### config.mk
export PLATFORM = asap7
export DESIGN_NAME = vec_inst_issue_queue_flat
export DESIGN_NICKNAME = d
export VERILOG_FILES = /design/src/rtl/vec_issue_pkg.sv /design/src/rtl/vec_inst_issue_queue_if.sv /design/src/rtl/viq_fifo.sv /design/src/rtl/vec_inst_issue_queue.sv /design/src/flat_wrapper.sv
export SDC_FILE = /design/constraint.sdc
export NUM_CORES = 1
export LEC_CHECK = 0
export BUFFER_PORTS_ARGS = -buffer_cell BUFx2_ASAP7_75t_R
export CAP_MARGIN = 25
export CORE_MARGIN = 1.2
export CORE_UTILIZATION = 54
export CORNER = BC
export CTS_CLUSTER_DIAMETER = 25
export DETAILED_ROUTE_END_ITERATION = 12
export HOLD_SLACK_MARGIN = 6.0
export PLACE_DENSITY = 0.81
export SYNTH_ARGS = -nofsm -noshare
export SYNTH_HDL_FRONTEND = slang
export SYNTH_SLANG_ARGS = --single-unit
### constraint.sdc
# times in ps, capacitances in fF
create_clock -name clk -period 247 [get_ports clk]
set_input_delay 49.4 -clock clk [delete_from_list [all_inputs] [get_ports clk]]
set_output_delay 49.4 -clock clk [all_outputs]
set_load 2 [all_outputs]
### src/rtl/vec_issue_pkg.sv
// Shared types for the vector instruction issue queue.
// XLEN is fixed here so the queued packet can be a packed struct.
package vec_issue_pkg;

    localparam int unsigned XLEN = 32;

    // One queued packet from the scalar core.
    typedef struct packed {
        logic [XLEN-1:0] instruction;
        logic [XLEN-1:0] rs1_data;
        logic [XLEN-1:0] rs2_data;
    } viq_entry_t;

    // Issue controller states.
    typedef enum logic [1:0] {
        IDLE,
        ISSUE,
        BUSY,
        ACK
    } viq_state_e;

endpackage

### src/rtl/vec_inst_issue_queue_if.sv
// Scalar-core / vector-datapath bus for the issue queue.
// The perf counter outputs exist only when VIQ_PERF_CNT_EN is defined.
interface vec_inst_issue_queue_if #(
    parameter int unsigned DEPTH = 4
);
    import vec_issue_pkg::*;

    localparam int unsigned CW = $clog2(DEPTH + 1);

    logic            inst_valid;
    logic [XLEN-1:0] instruction;
    logic [XLEN-1:0] rs1_data;
    logic [XLEN-1:0] rs2_data;
    logic            vec_pro_ready;
    logic            flush;
    logic            iss_valid;
    logic [XLEN-1:0] iss_instruction;
    logic [XLEN-1:0] iss_rs1_data;
    logic [XLEN-1:0] iss_rs2_data;
    logic            iss_ready;
    logic            inst_done;
    logic            vec_pro_ack;
    logic            scalar_pro_ready;
    logic [CW-1:0]   q_count;
`ifdef VIQ_PERF_CNT_EN
    logic [31:0]     perf_issued;
    logic [31:0]     perf_stall;
`endif

    // Driver side: scalar core plus vector datapath.
    modport master (
        output inst_valid, instruction, rs1_data, rs2_data, flush,
        output iss_ready, inst_done, scalar_pro_ready,
`ifdef VIQ_PERF_CNT_EN
        input  perf_issued, perf_stall,
`endif
        input  vec_pro_ready, iss_valid, iss_instruction, iss_rs1_data, iss_rs2_data,
        input  vec_pro_ack, q_count
    );

    // Queue side.
    modport slave (
        input  inst_valid, instruction, rs1_data, rs2_data, flush,
        input  iss_ready, inst_done, scalar_pro_ready,
`ifdef VIQ_PERF_CNT_EN
        output perf_issued, perf_stall,
`endif
        output vec_pro_ready, iss_valid, iss_instruction, iss_rs1_data, iss_rs2_data,
        output vec_pro_ack, q_count
    );

endinterface

### src/rtl/viq_fifo.sv
// Packet storage for the issue queue: circular buffer with occupancy count.
// push/pop arrive already qualified; flush empties the queue in one cycle.
module viq_fifo
    import vec_issue_pkg::*;
#(
    parameter int unsigned DEPTH = 4
) (
    input  logic                         clk,
    input  logic                         reset,
    input  logic                         push,
    input  logic                         pop,
    input  logic                         flush,
    input  viq_entry_t                   wdata,
    output viq_entry_t                   rdata,
    output logic [$clog2(DEPTH+1)-1:0]   count
);
    localparam int unsigned PW = $clog2(DEPTH);
    localparam int unsigned CW = $clog2(DEPTH + 1);

    viq_entry_t    mem_q [DEPTH];
    logic [PW-1:0] wr_ptr_q, rd_ptr_q;
    logic [CW-1:0] count_q;

    // Storage write; contents need no reset since reads are gated by state.
    always_ff @(posedge clk) begin
        if (push) mem_q[wr_ptr_q] <= wdata;
    end

    // Pointers and count; pointers wrap naturally because DEPTH is a power of two.
    always_ff @(posedge clk) begin
        if (reset) begin
            wr_ptr_q <= '0;
            rd_ptr_q <= '0;
            count_q  <= '0;
        end else if (flush) begin
            rd_ptr_q <= wr_ptr_q;
            count_q  <= '0;
        end else begin
            if (push) wr_ptr_q <= wr_ptr_q + PW'(1);
            if (pop)  rd_ptr_q <= rd_ptr_q + PW'(1);
            count_q <= count_q + CW'(push) - CW'(pop);
        end
    end

    assign rdata = mem_q[rd_ptr_q];
    assign count = count_q;

endmodule

### src/rtl/vec_inst_issue_queue.sv
// In-order vector instruction issue queue: buffers DEPTH packets and issues
// one at a time, waiting for inst_done and an ack handshake before the next.
// Optional perf counters enabled by VIQ_PERF_CNT_EN.
module vec_inst_issue_queue
    import vec_issue_pkg::*;
#(
    parameter int unsigned DEPTH = 4
) (
    input logic                     clk,
    input logic                     reset,
    vec_inst_issue_queue_if.slave   bus
);
    localparam int unsigned CW = $clog2(DEPTH + 1);
    localparam logic [CW-1:0] FullCnt = CW'(DEPTH);

    viq_state_e    state_q, state_d;
    logic [CW-1:0] count;
    viq_entry_t    wdata, rdata;
    logic          ready, push, pop, iss_valid, not_empty;

    // No pass-through when full: ready looks only at the registered count.
    assign ready     = (count != FullCnt) && !bus.flush && !reset;
    assign push      = bus.inst_valid && ready;
    assign iss_valid = (state_q == ISSUE) && !bus.flush && !reset;
    assign pop       = iss_valid && bus.iss_ready;
    assign not_empty = (count != '0) && !bus.flush;

    assign wdata = '{instruction: bus.instruction, rs1_data: bus.rs1_data,
                     rs2_data: bus.rs2_data};

    viq_fifo #(
        .DEPTH (DEPTH)
    ) u_fifo (
        .clk   (clk),
        .reset (reset),
        .push  (push),
        .pop   (pop),
        .flush (bus.flush),
        .wdata (wdata),
        .rdata (rdata),
        .count (count)
    );

    // FSM state register.
    always_ff @(posedge clk) begin
        if (reset) state_q <= IDLE;
        else       state_q <= state_d;
    end

    // FSM next state; flush only affects the not-yet-issued head.
    always_comb begin
        state_d = state_q;
        unique case (state_q)
            IDLE:  if (not_empty) state_d = ISSUE;
            ISSUE: begin
                if (bus.flush)          state_d = IDLE;
                else if (bus.iss_ready) state_d = BUSY;
            end
            BUSY:  if (bus.inst_done) state_d = ACK;
            ACK:   if (bus.scalar_pro_ready) state_d = not_empty ? ISSUE : IDLE;
            default: state_d = IDLE;
        endcase
    end

    assign bus.vec_pro_ready   = ready;
    assign bus.iss_valid       = iss_valid;
    assign bus.iss_instruction = iss_valid ? rdata.instruction : '0;
    assign bus.iss_rs1_data    = iss_valid ? rdata.rs1_data    : '0;
    assign bus.iss_rs2_data    = iss_valid ? rdata.rs2_data    : '0;
    assign bus.vec_pro_ack     = (state_q == ACK) && !reset;
    assign bus.q_count         = reset ? '0 : count;

`ifdef VIQ_PERF_CNT_EN
    logic [31:0] perf_issued_q, perf_stall_q;

    // Saturating counters for issue handshakes and back-pressured offers.
    always_ff @(posedge clk) begin
        if (reset) begin
            perf_issued_q <= '0;
            perf_stall_q  <= '0;
        end else begin
            if (pop && (perf_issued_q != '1)) perf_issued_q <= perf_issued_q + 32'd1;
            if (bus.inst_valid && !ready && (perf_stall_q != '1))
                perf_stall_q <= perf_stall_q + 32'd1;
        end
    end

    assign bus.perf_issued = perf_issued_q;
    assign bus.perf_stall  = perf_stall_q;
`endif

endmodule

### src/flat_wrapper.sv
// flat-port wrapper written by rule: the top's interface ports become plain ports
module vec_inst_issue_queue_flat import vec_issue_pkg::*;
#(
    parameter int unsigned DEPTH = 4
)
  (clk, reset, bus_inst_valid, bus_instruction, bus_rs1_data, bus_rs2_data, bus_flush, bus_iss_ready, bus_inst_done, bus_scalar_pro_ready, bus_vec_pro_ready, bus_iss_valid, bus_iss_instruction, bus_iss_rs1_data, bus_iss_rs2_data, bus_vec_pro_ack, bus_q_count);
  vec_inst_issue_queue_if #(.DEPTH(DEPTH)) bus_i ();
  input logic clk;
  input logic reset;
  input wire logic [$bits(bus_i.inst_valid)-1:0] bus_inst_valid;
  input wire logic [$bits(bus_i.instruction)-1:0] bus_instruction;
  input wire logic [$bits(bus_i.rs1_data)-1:0] bus_rs1_data;
  input wire logic [$bits(bus_i.rs2_data)-1:0] bus_rs2_data;
  input wire logic [$bits(bus_i.flush)-1:0] bus_flush;
  input wire logic [$bits(bus_i.iss_ready)-1:0] bus_iss_ready;
  input wire logic [$bits(bus_i.inst_done)-1:0] bus_inst_done;
  input wire logic [$bits(bus_i.scalar_pro_ready)-1:0] bus_scalar_pro_ready;
  output wire logic [$bits(bus_i.vec_pro_ready)-1:0] bus_vec_pro_ready;
  output wire logic [$bits(bus_i.iss_valid)-1:0] bus_iss_valid;
  output wire logic [$bits(bus_i.iss_instruction)-1:0] bus_iss_instruction;
  output wire logic [$bits(bus_i.iss_rs1_data)-1:0] bus_iss_rs1_data;
  output wire logic [$bits(bus_i.iss_rs2_data)-1:0] bus_iss_rs2_data;
  output wire logic [$bits(bus_i.vec_pro_ack)-1:0] bus_vec_pro_ack;
  output wire logic [$bits(bus_i.q_count)-1:0] bus_q_count;
  assign bus_i.inst_valid = bus_inst_valid;
  assign bus_i.instruction = bus_instruction;
  assign bus_i.rs1_data = bus_rs1_data;
  assign bus_i.rs2_data = bus_rs2_data;
  assign bus_i.flush = bus_flush;
  assign bus_i.iss_ready = bus_iss_ready;
  assign bus_i.inst_done = bus_inst_done;
  assign bus_i.scalar_pro_ready = bus_scalar_pro_ready;
  assign bus_vec_pro_ready = bus_i.vec_pro_ready;
  assign bus_iss_valid = bus_i.iss_valid;
  assign bus_iss_instruction = bus_i.iss_instruction;
  assign bus_iss_rs1_data = bus_i.iss_rs1_data;
  assign bus_iss_rs2_data = bus_i.iss_rs2_data;
  assign bus_vec_pro_ack = bus_i.vec_pro_ack;
  assign bus_q_count = bus_i.q_count;
  vec_inst_issue_queue #(.DEPTH(DEPTH)) u_core (.clk(clk), .reset(reset), .bus(bus_i));
endmodule
==> out/results.ini <==
[worst_setup_path]
cpMaxStageDelayCell = DFFHQNx3
cp-start-kind = flop
path_class = reg2out
path_cells = BUFx10, BUFx12f, OA211x2, OA21x2, BUFx2
critical_path_arrival_ps = 254
critPathMaxFanout = 37
cpLargestDelayFamily = buffers and inverters
cp.buffers_inverters = 3
end_kind = primary output
crit_required_ps = 198
critical-path-max-stage-delay_ps = 53

[job]
maxCapViolations = 0

[global_routing]
grt_pass1_wl_um = 8160
grtUsagem2_pct = 23.9
globalRoutem4Util_pct = 2.15
top_usage_layer = M2
gr-usage-m3_pct = 21.1
grt_pass1_vias = 16900
grt_usage_pct = 10.1
grt_max_degree = 54
grt_overflow = 0

[sta]
setup_viol = 96
tns_ps = -4714
worst_slack_ps = -56.5
hold_viol = 0
clock_skew_ps = 8.15
tightest_slew_ps = 91.3
relSlewSlack_pct = 71.5
fin_crit_ps = 303
maxSlewViolCount = 0
rsz0062_at_grt = true
period_share_pct = 123
max_freq_mhz = 3300

[placed_design]
dp_hpwl_um = 3390
port_buffers = 204
place_congestion = 0.533

[clock_network]
clk_latency_ps = 71
ctsLongestPathBuffers = 3
cts.sinks = 395
cts_inserted_buffers = 21
cts_tree = done
clkSlewWorstSetupHoldPaths_ps = 19
cts-root-buf = BUFx8
h-tree-depth = 1

[finish]
nNetsFinal = 2514
layout_commonest_cell = BUFx2
final_cell_mix = BUFx2, DFFHQNx1, NOR2x1
fin_util_pct = 64.1
layout-drive-gt1-share_pct = 35.0
area_growth_pct = 16.6
n_antenna_cell = 0

[floorplanning]
die_w_um = 24.3
start_util_pct = 55.0
dieArea_um2 = 591
core_area_um2 = 471
die_y_um = 24.3
row_count = 80
ios = 205

[synthesis]
synth_top_area_cell = DFFHQNx1
avgSynthCellArea_um2 = 0.126
ys_ff_latch = 395
synth_area_leaders = DFFHQNx1, NOR2x1, AO21x1
syn-num-nets = 2160
synth_top_area_share_pct = 44.5
syn_inst = 2056
ys_seq_area_share_pct = 44.5
synth_area_um2 = 259
ys_warn_count = 1
synth_cell_types = 24

[power]
irDropWorstVdd_v = 0.0116
design_power_total_mw = 6.81
power.leakage_nw = 201
p_per_area_nw_per_um2 = 22500

[drt]
vias_per_cell = 7.05
num_vias = 18200
dr.pass1.iters = 4
drc = 0
first_iter_violations = 526
postRouteAntennaNets = 0
wl_per_cell_um = 2.00
drt-total-wl_um = 5180

[outcome]
failed_checks = setup timing
status = finished with violations

[worst_hold_path]
min_path_type = in2reg

==> cell usage after synthesis, drive strengths merged <==
cell type / instances
BUF: 163
FA: 1
AND2: 4
OA211: 195
AND4: 2
XNOR2: 6
NAND3: 1
AND3: 8
XOR2: 1
OA21: 99
DFFHQN: 395
INV: 204
OAI21: 1
AO21: 386
AOI21: 2
NAND2: 195
OR4: 1
OR3: 4
NOR2: 388
==> routing by layer <==
| metal | up-vias | wire, µm |
|---|---|---|
| M6 | 0 | 0 |
| M2 | 9649 | 1980 |
| M3 | 999 | 2530 |
| M5 | 0 | 177 |
| M4 | 155 | 499 |
| M1 | 7417 | - |
| M7 | - | 0 |
==> worst reg2reg max path, stage by stage (launching register included) <==
cell	delay, ps
DFFHQNx1	43
NAND2x1	16
OA211x2	25
BUFx3	22
AND3x4	39
BUFx6f	32
NOR2x1	19
AO21x1	17
==> final timing paths <==
check	end	slack, ps	from	depth (start not counted)
worst min-delay path	u_core.u_fifo.mem_q[3][33]	6	bus_rs1_data[1]	3
worst max-delay path	bus_iss_instruction[13]	-56	flop	5
worst max register to register	u_core.u_fifo.mem_q[0][54]	27	u_core.u_fifo.count[0]	7
worst min register to register	u_core.u_fifo.mem_q[0][52]	46	u_core.u_fifo.mem_q[0][52]	2
==> logic make-up after synthesis <==
kind of cell | after synthesis | synth area share [%]
compound gates | 683 | 25.8
simple gates | 603 | 20.4
flops | 395 | 44.5
buf+inv | 367 | 8.77
xor+xnor | 7 | 0.433
fa+ha+maj | 1 | 0.0788
==> flip-flops by register name, indices dropped and copies added (netlist names), named ones only <==
| signal | count |
|---|---|
| u_core.u_fifo.rd_ptr_q | 2 |
| u_core.u_fifo.wr_ptr_q | 2 |
| u_core.u_fifo.mem_q | 384 |
| u_core.u_fifo.count | 3 |
| u_core.state_q | 2 |
==> power breakdown <==
part,switching (mW),internal (mW),total (mW)
Combinational,0.544,0.911,1.45
Clock,0.850,0.959,1.81
Sequential,0.374,3.17,3.54
==> repair_timing <==
action	CTS	global route
hold buffers	188	14
pin swaps	4	18
gates resized for setup	40	27
cloned	1	5
setup endpoints to repair	97	97
endpoints found under the hold margin	387	26
setup buffers	1	1
==> stage by stage <==
step | hold WS, ps | cells | instance area, µm² | setup WS [ps]
final | 6.08 | 2585 | 302 | -56.5
after global routing | 5.77 | 2585 | 302 | -60.8
after CTS | 6.01 | 2565 | 299 | -47.1
after detailed placement | 46.1 | 2337 | 275 | 3.15
after global placement | 46.1 | 2337 | 275 | 6.68
after floorplan | 44.4 | 2056 | 259 | -1.60
==> final cells by class <==
type / instances / area, µm²
inverters: 204 / 9.03
fillers: 2239 / 169
repair buffers: 494 / 42.4
flip-flops and latches: 395 / 115
well taps: 160 / 4.67
clock buffers: 33 / 8.40
clock inverters: 5 / 0.481
multi-input cells: 1294 / 122
Power figures use the tool's default switching activity.
